--- src/rtl/sync_pkg.sv ---
// Shared definitions for the clk_b-side consumers of toggle_sync: FSM state
// encoding, a saturating increment and the window-counter width rule.
package sync_pkg;

  typedef enum logic {
    ST_IDLE  = 1'b0,
    ST_COUNT = 1'b1
  } state_t;

  // Width of a counter that has to reach window-1 (window >= 2).
  function automatic int win_cnt_w(input int window);
    return $clog2(window);
  endfunction

  // Add one when inc is set, but never step past max_value.
  // Callers zero-extend narrower operands to 32 bits and slice the result.
  function automatic logic [31:0] sat_inc(input logic [31:0] value,
                                          input logic [31:0] max_value,
                                          input logic        inc);
    logic [31:0] result;
    if (inc && (value < max_value)) begin
      result = value + 32'd1;
    end else begin
      result = value;
    end
    return result;
  endfunction

endpackage

--- src/rtl/sync_edge_qual.sv ---
// Turns the synchronised sig_b into a per-cycle event strobe: either the level
// itself or only its rising edge. The history register runs every cycle so that
// a consumer switching on while sig_b is already high sees no false edge.
module sync_edge_qual #(
  parameter int EDGE_MODE = 0
) (
  input  logic clk_b,
  input  logic rst_n,
  input  logic sig_b,
  output logic evt
);

  logic sig_b_q_r;

  // Previous-cycle copy of sig_b, captured unconditionally.
  always_ff @(posedge clk_b or negedge rst_n) begin
    if (!rst_n) begin
      sig_b_q_r <= 1'b0;
    end else begin
      sig_b_q_r <= sig_b;
    end
  end

  // Event qualification: level or rising edge.
  always_comb begin
    evt = 1'b0;
    if (EDGE_MODE != 0) begin
      evt = sig_b & ~sig_b_q_r;
    end else begin
      evt = sig_b;
    end
  end

endmodule

--- src/rtl/sync_event_counter.sv ---
// Counts sig_b events over fixed windows of WINDOW clk_b cycles and offers
// each window's (saturating) count to a reader over valid/ready. A window that
// completes while the previous report is still unaccepted overwrites it and
// raises the sticky overrun flag, which clears once counting is disabled.
// CNT_W is limited to 32 bits by the shared saturating helper.
module sync_event_counter
  import sync_pkg::*;
#(
  parameter int CNT_W     = 8,
  parameter int WINDOW    = 16,
  parameter int EDGE_MODE = 0
) (
  input  logic             clk_b,
  input  logic             rst_n,
  input  logic             en,
  input  logic             sig_b,
  output logic [CNT_W-1:0] cnt_data,
  output logic             cnt_sat,
  output logic             cnt_valid,
  input  logic             cnt_ready,
  output logic             overrun
);

  localparam int               WIN_W    = win_cnt_w(WINDOW);
  localparam logic [WIN_W-1:0] WIN_LAST = WIN_W'(WINDOW - 1);
  localparam logic [CNT_W-1:0] ACC_MAX  = {CNT_W{1'b1}};

  state_t             state_r;
  state_t             state_nxt_s;
  logic [WIN_W-1:0]   win_cnt_r;
  logic [CNT_W-1:0]   acc_r;
  logic               sat_acc_r;
  logic               evt_s;
  logic [CNT_W-1:0]   acc_sum_s;
  logic               at_max_s;
  logic               win_end_s;
  logic               xfer_s;

  sync_edge_qual #(
    .EDGE_MODE (EDGE_MODE)
  ) u_edge_qual (
    .clk_b (clk_b),
    .rst_n (rst_n),
    .sig_b (sig_b),
    .evt   (evt_s)
  );

  // State register.
  always_ff @(posedge clk_b or negedge rst_n) begin
    if (!rst_n) begin
      state_r <= ST_IDLE;
    end else begin
      state_r <= state_nxt_s;
    end
  end

  // Next state: en alone decides between idling and counting.
  always_comb begin
    state_nxt_s = ST_IDLE;
    case (state_r)
      ST_IDLE: begin
        if (en) begin
          state_nxt_s = ST_COUNT;
        end else begin
          state_nxt_s = ST_IDLE;
        end
      end
      ST_COUNT: begin
        if (!en) begin
          state_nxt_s = ST_IDLE;
        end else begin
          state_nxt_s = ST_COUNT;
        end
      end
      default: begin
        state_nxt_s = ST_IDLE;
      end
    endcase
  end

  // Per-cycle datapath terms: saturating sum, saturation hit, window end, transfer.
  always_comb begin
    acc_sum_s = CNT_W'(sat_inc(32'(acc_r), 32'(ACC_MAX), evt_s));
    at_max_s  = evt_s & (acc_r == ACC_MAX);
    xfer_s    = cnt_valid & cnt_ready;
    if ((state_r == ST_COUNT) && (win_cnt_r == WIN_LAST)) begin
      win_end_s = 1'b1;
    end else begin
      win_end_s = 1'b0;
    end
  end

  // Window position and accumulator; idle holds them at zero so that the
  // first counting cycle always starts a fresh window.
  always_ff @(posedge clk_b or negedge rst_n) begin
    if (!rst_n) begin
      win_cnt_r <= {WIN_W{1'b0}};
      acc_r     <= {CNT_W{1'b0}};
      sat_acc_r <= 1'b0;
    end else if (state_r == ST_IDLE) begin
      win_cnt_r <= {WIN_W{1'b0}};
      acc_r     <= {CNT_W{1'b0}};
      sat_acc_r <= 1'b0;
    end else if (win_end_s) begin
      win_cnt_r <= {WIN_W{1'b0}};
      acc_r     <= {CNT_W{1'b0}};
      sat_acc_r <= 1'b0;
    end else begin
      win_cnt_r <= win_cnt_r + WIN_W'(1'b1);
      acc_r     <= acc_sum_s;
      sat_acc_r <= sat_acc_r | at_max_s;
    end
  end

  // Report register and handshake; a window end always wins over a transfer.
  always_ff @(posedge clk_b or negedge rst_n) begin
    if (!rst_n) begin
      cnt_data  <= {CNT_W{1'b0}};
      cnt_sat   <= 1'b0;
      cnt_valid <= 1'b0;
    end else if (win_end_s) begin
      cnt_data  <= acc_sum_s;
      cnt_sat   <= sat_acc_r | at_max_s;
      cnt_valid <= 1'b1;
    end else if (xfer_s) begin
      cnt_valid <= 1'b0;
    end else begin
      cnt_valid <= cnt_valid;
    end
  end

  // Sticky overrun: set when an unaccepted report is overwritten, cleared in idle.
  always_ff @(posedge clk_b or negedge rst_n) begin
    if (!rst_n) begin
      overrun <= 1'b0;
    end else if (state_r == ST_IDLE) begin
      overrun <= 1'b0;
    end else if (win_end_s && cnt_valid && !cnt_ready) begin
      overrun <= 1'b1;
    end else begin
      overrun <= overrun;
    end
  end

endmodule

--- config.mk ---
export PLATFORM = asap7
export DESIGN_NAME = sync_event_counter
export DESIGN_NICKNAME = d
export VERILOG_FILES = /design/src/rtl/sync_pkg.sv /design/src/rtl/sync_edge_qual.sv /design/src/rtl/sync_event_counter.sv
export SDC_FILE = /design/constraint.sdc
export NUM_CORES = 1
export LEC_CHECK = 0
export ABC_AREA = 1
export BUFFER_PORTS_ARGS = -buffer_cell BUFx4_ASAP7_75t_R
export CORE_ASPECT_RATIO = 1.4
export CORE_MARGIN = 1
export CORE_UTILIZATION = 49
export CORNER = BC
export CTS_CLUSTER_DIAMETER = 20
export CTS_CLUSTER_SIZE = 28
export DETAILED_ROUTE_END_ITERATION = 8
export PLACE_DENSITY_LB_ADDON = 0.08
export SYNTH_ARGS = -nofsm -noshare
export SYNTH_HDL_FRONTEND = slang
export SYNTH_SLANG_ARGS = --single-unit
--- constraint.sdc ---
# times in ps, capacitances in fF
create_clock -name clk_b -period 390 [get_ports clk_b]
set_input_delay 39 -clock clk_b [delete_from_list [all_inputs] [get_ports clk_b]]
set_output_delay 39 -clock clk_b [all_outputs]
set_load 2 [all_outputs]
==> results of run 1 <==
[flip-flops by register name, indices dropped and copies added, names as in the netlist]
register and count:
overrun 1, win_cnt_r 4, cnt_valid 1, cnt_data 8
cnt_sat 1, sat_acc_r 1, state_r 1, acc_r 8
[cells in the final DEF, fill, tap and decap left out, drive strengths merged]
cell and instances:
INV 25, XNOR2 1, AND3 3, AND2 3, AOI21 3, OA21 2, NAND3 1, OR2 1
NOR3 2, DFFASRHQN 25, OAI22 1, NAND2 19, AO21 1, TIEHI 25, BUF 19, XOR2 1
AO31 1, OAI21 15, NOR2 18
[per-stage QoR]
stage	cells	cell area, um2
after floorplan	150	19.9
after CTS	218	22.9
after detailed placement	214	22.6
after global routing	218	22.9
final	218	22.9
after global placement	214	22.6
[worst paths after layout]
path                              start           to  cells after the start
setup / recovery           win_cnt_r[0]  cnt_data[5]                      5
hold / removal                       en      state_r                      1
setup reg to reg           win_cnt_r[0]  cnt_data[5]                      5
hold reg to reg                 overrun      overrun                      1
max in group asynchronous         rst_n  cnt_data[5]                      1
min in group asynchronous         rst_n  cnt_data[1]                      1
[metal layers]
| metal | up-vias | share of wire [%] |
|---|---|---|
| M1 | 434 | - |
| M6 | 0 | 0 |
| M7 | - | 0 |
| M4 | 13 | 4.3 |
| M2 | 597 | 34 |
| M3 | 30 | 58 |
| M5 | 0 | 3.1 |
[cells by family after synthesis]
logic type | after synthesis | synth area share [%]
AO/OA/AOI/OAI | 23 | 14.7
buffers and inverters | 28 | 7.89
XOR/XNOR | 2 | 1.70
other | 1 | 0.232
flip-flops | 25 | 50.3
AND/OR/NAND/NOR | 47 | 25.2
[where the power goes]
group | leakage [nW] | switching, W | internal, W
sequential | 2.83 | 0.00000288 | 0.0000685
combinational | 8.25 | 0.00000946 | 0.00000455
clock | 0.174 | 0.0000269 | 0.0000138
total | 11.2 | 0.0000392 | 0.0000869
[cell type report]
class | count | area share, %
Multi-Input combinational cell | 72 | 34.3
Clock buffer | 4 | 1.27
Inverter | 25 | 4.97
Tap cell | 52 | 6.62
Tie cell | 25 | 4.78
Timing Repair Buffer | 15 | 6.69
Sequential cell | 25 | 41.4
==> results.py, run 1 <==
metrics = {
    "global_route": {
        "grt_start_max_net_pins": 26,
        "grt_pass1_vias": 1082,
        "busiest_layer": "M3",
        "overflow": 0,
        "grt_use_total_pct": 5.28,
        "grt_pass1_wl_um": 460,
        "use_m2_pct": 10.4,
        "grt_use_m4_pct": 1.58,
        "m3_usage_pct": 11.6,
    },
    "cts": {
        "cts_tree": "done",
        "numCtsBuffers": 3,
        "clk_latency_ps": 35,
        "cts.sinks": 25,
        "root_buffer": "BUFx2",
        "path_clk_slew_ps": 28,
        "h-tree-depth": 1,
        "clock_path_buffers": 2,
        "ctsResizeCount": 0,
        "holdBufCountCts": 0,
        "cts_setup_buffers": 0,
    },
    "setup_path": {
        "arrival_ps": 230,
        "crit_slowest_cell": "NAND2x1",
        "cp.required_ps": 414,
        "critPathKind": "reg -> reg",
        "start_kind": "register",
        "worstPathBufferInverterCount": 0,
        "path_cells": "NOR2x2 -> AND3x2 -> NAND2x1 -> NAND2x1 -> NAND2x2",
        "max_stage_delay_ps": 70,
        "cp_max_fo": 20,
        "end_kind": "register",
        "critical_path.top_delay_family": "simple AND/OR/NAND/NOR gates",
        "worst-r2r-setup-slack_ps": 185,
        "cpMostUsedCell": "NAND2x1",
    },
    "routing": {
        "wl_m3_um": 148,
        "drt_iter0_drc": 1,
        "wl_per_cell_um": 1.17,
        "drtAntennaViolNets": 0,
        "viasPerCell": 4.93,
        "vias": 1074,
        "wl_m4_um": 11,
        "m2_length_um": 87,
        "drc": 0,
        "wirelength_um": 256,
        "dr.pass1.iters": 2,
    },
    "synth": {
        "ys.flop_type": "DFFASRHQNx1",
        "async_flop_share_pct": 100,
        "yosysTopAreaCell": "DFFASRHQNx1",
        "ys_seq_area_share_pct": 50.3,
        "ys_types": 26,
        "syn-cell-area_um2": 18.9,
        "yosys.area.top_type_share_pct": 50.3,
        "ys_warn_count": 1,
        "syn-instance-count": 126,
        "synth_most_common_cell": "DFFASRHQNx1",
        "synth.avg_cell_area_um2": 0.150,
        "synth_common_cells": "DFFASRHQNx1 (25), INVx1 (22), NAND2x1 (16)",
        "ys_top_cells_by_area": "DFFASRHQNx1 (50%), OAI21x1 (9.3%), NAND2x1 (7.4%)",
        "synth_seq_cells": 25,
    },
    "sta": {
        "slew_headroom_pct": 50.4,
        "hold_viol": 0,
        "setup_viol": 0,
        "period_needed_ps": 205,
        "timing.final.ws_setup_ps": 185,
        "fin_crit_sh_pct": 52.7,
        "drv_slew": 0,
        "rsz0062_at_grt": "no",
        "tightestPinTransition_ps": 159,
        "tns_ps": 0,
        "fin_skew_ps": 3.38,
        "timing.hold.ws_ps": 4.44,
        "fmax_mhz": 4870,
    },
    "power": {
        "power.total_w": 0.000126,
        "p_leak_nw": 11.2,
        "ir_worst_vdd_mv": 2.08,
        "p_per_area_nw_per_um2": 5510,
    },
    "floorplanning": {
        "dieArea_um2": 67.6,
        "core-area_um2": 36.4,
        "rows": 26,
        "dieHeight_um": 9.34,
        "start_util_pct": 51.8,
        "ios": 16,
        "die_w_um": 7.24,
    },
    "cells_and_area": {
        "multi_input_comb_area_um2": 7.84,
        "nFillCells": 222,
        "area_growth_pct": 21.4,
        "register_area_um2": 9.48,
        "finish.utilization_pct": 62.9,
        "drive_gt1_share_pct": 22.9,
        "num-nets-final": 172,
        "antennaDiodeCount": 0,
    },
    "flow_run": {
        "maxCapViolations": 0,
    },
    "placed_design": {
        "place_hpwl_um": 220,
        "place.gp.congestion": 0.492,
        "pre_cts_ws_ps": 188,
        "io_buffers": 15,
    },
    "worst_hold_path": {
        "min_path_type": "in -> reg",
    },
    "run_status": {
        "outcome": "finished clean",
    },
}
Note: power is estimated with default switching activity, not from simulation.
==> inputs of run 2 (changes only) <==
ABC_AREA = 0   (was 1)
clock period = 170 ps   (was 390 ps; I/O delays follow)
==> run 2 against run 1 <==
  * Synthesized cell count is 11% lower
  * Non-clock buffer count is 20 higher
  * Die area is 6.0% lower
  * Critical path type unchanged
  * Critical endpoint is now acc_r[2]
==> results.py, run 2 <==
metrics = {
    "sta": {
        "setup_viol": 0,
        "slew_headroom_pct": 74.5,
        "fin_skew_ps": 3.95,
        "period_needed_ps": 169,
        "tightestPinTransition_ps": 81.6,
        "fmax_mhz": 5930,
        "rsz0062_at_grt": "yes",
        "hold_viol": 0,
        "drv_slew": 0,
        "fin_crit_sh_pct": 99.2,
        "tns_ps": 0,
    },
    "setup_path": {
        "cp_max_fo": 6,
        "end_kind": "register",
        "arrival_ps": 193,
        "cp.required_ps": 194,
        "start_kind": "register",
        "critPathKind": "reg -> reg",
    },
    "floorplanning": {
        "core-area_um2": 33.5,
        "ios": 16,
        "dieHeight_um": 9.04,
        "start_util_pct": 51.7,
        "dieArea_um2": 63.5,
        "die_w_um": 7.03,
        "rows": 25,
    },
    "flow_run": {
        "maxCapViolations": 0,
    },
    "worst_hold_path": {
        "min_path_type": "in -> reg",
    },
    "power": {
        "p_per_area_nw_per_um2": 11900,
        "p_leak_nw": 11.9,
        "ir_worst_vdd_mv": 4.84,
    },
    "routing": {
        "vias": 1131,
        "wl_m3_um": 155,
        "m2_length_um": 95,
        "drt_iter0_drc": 17,
        "drc": 0,
        "wl_per_cell_um": 1.27,
        "dr.pass1.iters": 2,
        "drtAntennaViolNets": 0,
        "viasPerCell": 5.09,
        "wirelength_um": 283,
        "wl_m4_um": 20,
    },
    "synth": {
        "synth_seq_cells": 25,
        "ys_warn_count": 1,
        "ys_types": 29,
        "syn-cell-area_um2": 17.4,
        "syn-instance-count": 112,
        "ys.flop_type": "DFFASRHQNx1",
        "ys_top_cells_by_area": "DFFASRHQNx1 (55%), OA21x2 (7.6%), AND2x2 (6.1%)",
        "ys_seq_area_share_pct": 54.6,
        "yosysTopAreaCell": "DFFASRHQNx1",
        "synth_common_cells": "DFFASRHQNx1 (25), INVx1 (16), OA21x2 (13)",
        "synth_most_common_cell": "DFFASRHQNx1",
        "yosys.area.top_type_share_pct": 54.6,
        "async_flop_share_pct": 100,
        "synth.avg_cell_area_um2": 0.155,
    },
    "cells_and_area": {
        "drive_gt1_share_pct": 43.0,
        "fin_cells": 222,
        "antennaDiodeCount": 0,
        "area_growth_pct": 32.8,
        "num-nets-final": 178,
        "largestRegisters": "acc_r: 8 flops, cnt_data: 8 flops, win_cnt_r: 4 flops",
        "nFillCells": 171,
        "layout_common_cells": "DFFASRHQNx1 (25), TIEHIx1 (25), INVx1 (16), BUFx4 (15), BUFx3 (14)",
    },
    "cts": {
        "cts.sinks": 25,
        "ctsResizeCount": 0,
        "path_clk_slew_ps": 30,
        "h-tree-depth": 1,
        "numCtsBuffers": 3,
        "clock_path_buffers": 2,
        "root_buffer": "BUFx2",
        "clk_latency_ps": 37,
        "cts_tree": "done",
    },
    "global_route": {
        "overflow": 0,
        "grt_start_max_net_pins": 26,
        "grt_pass1_vias": 1116,
        "grt_use_total_pct": 6.16,
        "grt_pass1_wl_um": 489,
    },
    "placed_design": {
        "place_hpwl_um": 215,
        "io_buffers": 15,
        "place.gp.congestion": 0.493,
        "dp.cells": 209,
    },
    "run_status": {
        "outcome": "finished clean",
    },
}
run 2: what timing repair did:
action / CTS / global route
endpoints found under the hold margin: 28 / 0
endpoints found under the setup margin: 0 / 5
hold buffers: 6 / 0
setup buffers: 0 / 3
run 2: report_power, final:
group,internal [W],switching [W],leakage (nW)
clock,0.0000316,0.0000641,0.174
sequential,0.000132,0.00000368,2.54
combinational,0.0000205,0.0000227,9.20
run 2: cell families after synthesis:
group                     count (synthesis)  share of synthesized area, %
DFF                                      25                          54.6
other                                     1                         0.252
and+or+nand+nor                          40                          21.8
xor gates and xnor gates                  3                          2.77
AOI/OAI and AO/OA                        23                          14.4
buffers and inverters                    20                          6.13
run 2: metrics by stage:
step / setup WS, ps / area [um2] / hold slack [ps] / total power [W] / util, %
after detailed placement: 5.16 / 22.0 / 23.3 / 0.000178 / 65.7
after global placement: 5.77 / 22.0 / 23.2 / 0.000178 / 65.7
after CTS: 2.33 / 22.8 / 5.10 / 0.000275 / 67.9
after floorplan: 0.327 / 18.4 / 0.0965 / 0.000164 / -
final: 1.31 / 23.0 / 5.40 / 0.000275 / 68.7
after global routing: -2.10 / 23.0 / 3.47 / 0.000285 / 68.7
run 2: per-layer routing:
metal	vias to the layer above	share of wire, %	track usage, %
M5	0	3.9	2.98
M1	455	-	-
M4	14	7.1	1.51
M2	614	34	12.2
M7	-	0	0
M3	48	55	13.3
M6	0	0	0
run 2: area by class of cell:
| cell class | count | area, um2 | area share, % |
|---|---|---|---|
| Sequential cell | 25 | 9.48 | 41.1 |
| Timing Repair Buffer | 35 | 3.19 | 13.9 |
| Inverter | 17 | 0.758 | 3.29 |
| Tap cell | 50 | 1.46 | 6.33 |
| Tie cell | 25 | 1.09 | 4.75 |
| Multi-Input combinational cell | 66 | 6.77 | 29.4 |
| Clock buffer | 4 | 0.292 | 1.27 |
run 2: path summary, 6_finish.rpt:
path / startpoint / endpoint / slack (ps) / cells after the start
worst min-delay path: en / state_r / 5 / 3
worst max-delay path: acc_r[0] / acc_r[2] / 1 / 4
min in group asynchronous: rst_n / cnt_data[2] / 13 / 3
max in group asynchronous: rst_n / acc_r[3] / 134 / 3
worst min register to register: overrun / overrun / 39 / 1
worst max register to register: acc_r[0] / acc_r[2] / 1 / 4
run 2: critical path, cell delays in order (launching register included):
cell	delay, ps
DFFASRHQNx1	56
OR4x2	43
OR2x4	27
AOI22x1	12
AND2x2	17
==> inputs of run 3 (changes only) <==
--- a/config.mk
+++ b/config.mk
@@ -12,4 +12,5 @@
 export CORE_UTILIZATION = 49
 export CORNER = BC
+export CTS_BUF_LIST = BUFx4_ASAP7_75t_R BUFx8_ASAP7_75t_R
 export CTS_CLUSTER_DIAMETER = 20
 export CTS_CLUSTER_SIZE = 28
==> constraint.sdc (replaced) <==
# times in ps, capacitances in fF
create_clock -name clk_b -period 170 [get_ports clk_b]
set_input_delay 8.5 -clock clk_b [delete_from_list [all_inputs] [get_ports clk_b]]
set_output_delay 8.5 -clock clk_b [all_outputs]
set_load 2 [all_outputs]
==> run 3 against run 2 <==
  * Critical path depth is the same
  * Combinational power fell by 0.9%
  * Sequential power hardly changed
  * Setup slack gained 3.0 ps
  * Count of clock-buffer cells in the layout unchanged
  * Power is 9.2% higher
  * Via count is 0.71% higher
  * Sequential cell count stayed put
  * First-iteration DRC count grew 53%
  * Clock skew shrank 1.5 ps
  * Design area about the same
==> results.py, run 3 (synthesis results as in run 2) <==
metrics = {
    "setup_path": {
        "cp.required_ps": 199,
        "start_kind": "register",
        "cp_max_fo": 6,
        "critPathKind": "reg -> reg",
        "end_kind": "register",
        "arrival_ps": 194,
    },
    "cells_and_area": {
        "num-nets-final": 177,
        "nFillCells": 172,
        "area_growth_pct": 32.9,
        "antennaDiodeCount": 0,
        "drive_gt1_share_pct": 42.7,
        "largestRegisters": "acc_r: 8 flops, cnt_data: 8 flops, win_cnt_r: 4 flops",
        "layout_common_cells": "DFFASRHQNx1 (25), TIEHIx1 (25), BUFx4 (19), INVx1 (16), OA21x2 (13)",
    },
    "cts": {
        "cts_tree": "done",
        "root_buffer": "BUFx4",
        "path_clk_slew_ps": 19,
        "ctsResizeCount": 0,
        "h-tree-depth": 1,
        "clk_latency_ps": 40,
        "clock_path_buffers": 2,
        "cts.sinks": 25,
        "numCtsBuffers": 3,
    },
    "routing": {
        "viasPerCell": 5.15,
        "drc": 0,
        "drtAntennaViolNets": 0,
        "wl_per_cell_um": 1.29,
        "vias": 1139,
        "drt_iter0_drc": 26,
        "dr.pass1.iters": 2,
        "wirelength_um": 286,
    },
    "floorplanning": {
        "ios": 16,
        "die_w_um": 7.03,
        "dieHeight_um": 9.04,
        "dieArea_um2": 63.5,
        "core-area_um2": 33.5,
        "rows": 25,
        "start_util_pct": 51.7,
    },
    "sta": {
        "fmax_mhz": 6030,
        "timing.hold.ws_ps": 0.859,
        "setup_viol": 0,
        "period_needed_ps": 166,
        "slew_headroom_pct": 73.8,
        "fin_skew_ps": 2.44,
        "drv_slew": 0,
        "fin_crit_sh_pct": 97.5,
        "tightestPinTransition_ps": 83.8,
        "hold_viol": 0,
    },
    "power": {
        "p_leak_nw": 11.8,
        "power.total_w": 0.000300,
        "ir_worst_vdd_mv": 6.01,
        "p_per_area_nw_per_um2": 13000,
    },
    "flow_run": {
        "maxCapViolations": 0,
    },
    "global_route": {
        "overflow": 0,
        "grt_pass1_vias": 1131,
        "grt_use_total_pct": 6.17,
        "grt_pass1_wl_um": 493,
        "grt_start_max_net_pins": 26,
    },
    "worst_hold_path": {
        "min_path_type": "in -> reg",
    },
    "run_status": {
        "outcome": "finished clean",
    },
    "placed_design": {
        "place.gp.congestion": 0.493,
        "io_buffers": 15,
        "place_hpwl_um": 215,
    },
}
==> run 3: changes by cell type in the layout (fill, tap and decap cells not counted) <==
cell | before | now
BUFx2 | 10 | 7
BUFx3 | 14 | 12
BUFx4 | 15 | 19
==> run 3: stage by stage <==
step           utilization (%)  setup slack, ps  setup TNS (ps)  area [um2]  instances
6_report                  68.7             4.28               0        23.1        221
5_1_grt                   68.7           -0.256          -0.256        23.1        221
4_1_cts                   68.5             3.64               0        23.0        220
3_5_place_dp              65.7             5.16               0        22.0        209
3_3_place_gp              65.7             5.77               0        22.0        209
2_1_floorplan                -            0.327               0        18.4        136
==> run 3: per-layer routing <==
layer / GRT usage [%] / routed length (um) / share of wire (%)
M6: 0 / 0 / 0
M7: 0 / 0 / 0
M5: 2.10 / 7 / 2.4
M4: 1.70 / 15 / 5.2
M3: 14.1 / 164 / 57
M2: 11.9 / 97 / 34
==> run 3: worst max-delay path, stage by stage (launching register included) <==
cell and delay [ps]:
DFFASRHQNx1 54, OR4x2 43, OR2x4 27, AOI22x1 12
OA21x2 18
==> run 3: area by class of cell <==
cell class                      instances  area (um2)  share of cell area (%)
Sequential cell                        25        9.48                    41.1
Multi-Input combinational cell         66        6.77                    29.3
Timing Repair Buffer                   34        3.09                    13.4
Tap cell                               50        1.46                    6.33
Tie cell                               25        1.09                    4.74
Inverter                               17       0.758                    3.29
Clock buffer                            4       0.408                    1.77
==> run 3: repair_timing <==
| action | 4_1_cts | 5_1_grt |
|---|---|---|
| hold buffers | 7 | 0 |
| setup endpoints to repair | 0 | 1 |
| setup buffers | 0 | 1 |
| hold endpoints to repair | 28 | 0 |
==> run 3: final timing paths <==
kind                           start           to  slack (ps)  cells after the start
setup reg to reg            acc_r[0]  cnt_data[2]           4                      4
hold reg to reg              overrun      overrun          39                      1
min in group asynchronous      rst_n  cnt_data[0]           4                      3
max in group asynchronous      rst_n     acc_r[3]         146                      3
setup / recovery            acc_r[0]  cnt_data[2]           4                      4
hold / removal             cnt_ready    cnt_valid         0.9                      4
==> run 3: report_power, final <==
| group | leakage, nW | internal (W) | switching (W) | total (W) |
|---|---|---|---|---|
| registers | 2.54 | 0.000132 | 0.00000380 | 0.000136 |
| clock network | 0.304 | 0.0000565 | 0.0000645 | 0.000121 |
| logic | 8.95 | 0.0000203 | 0.0000226 | 0.0000428 |
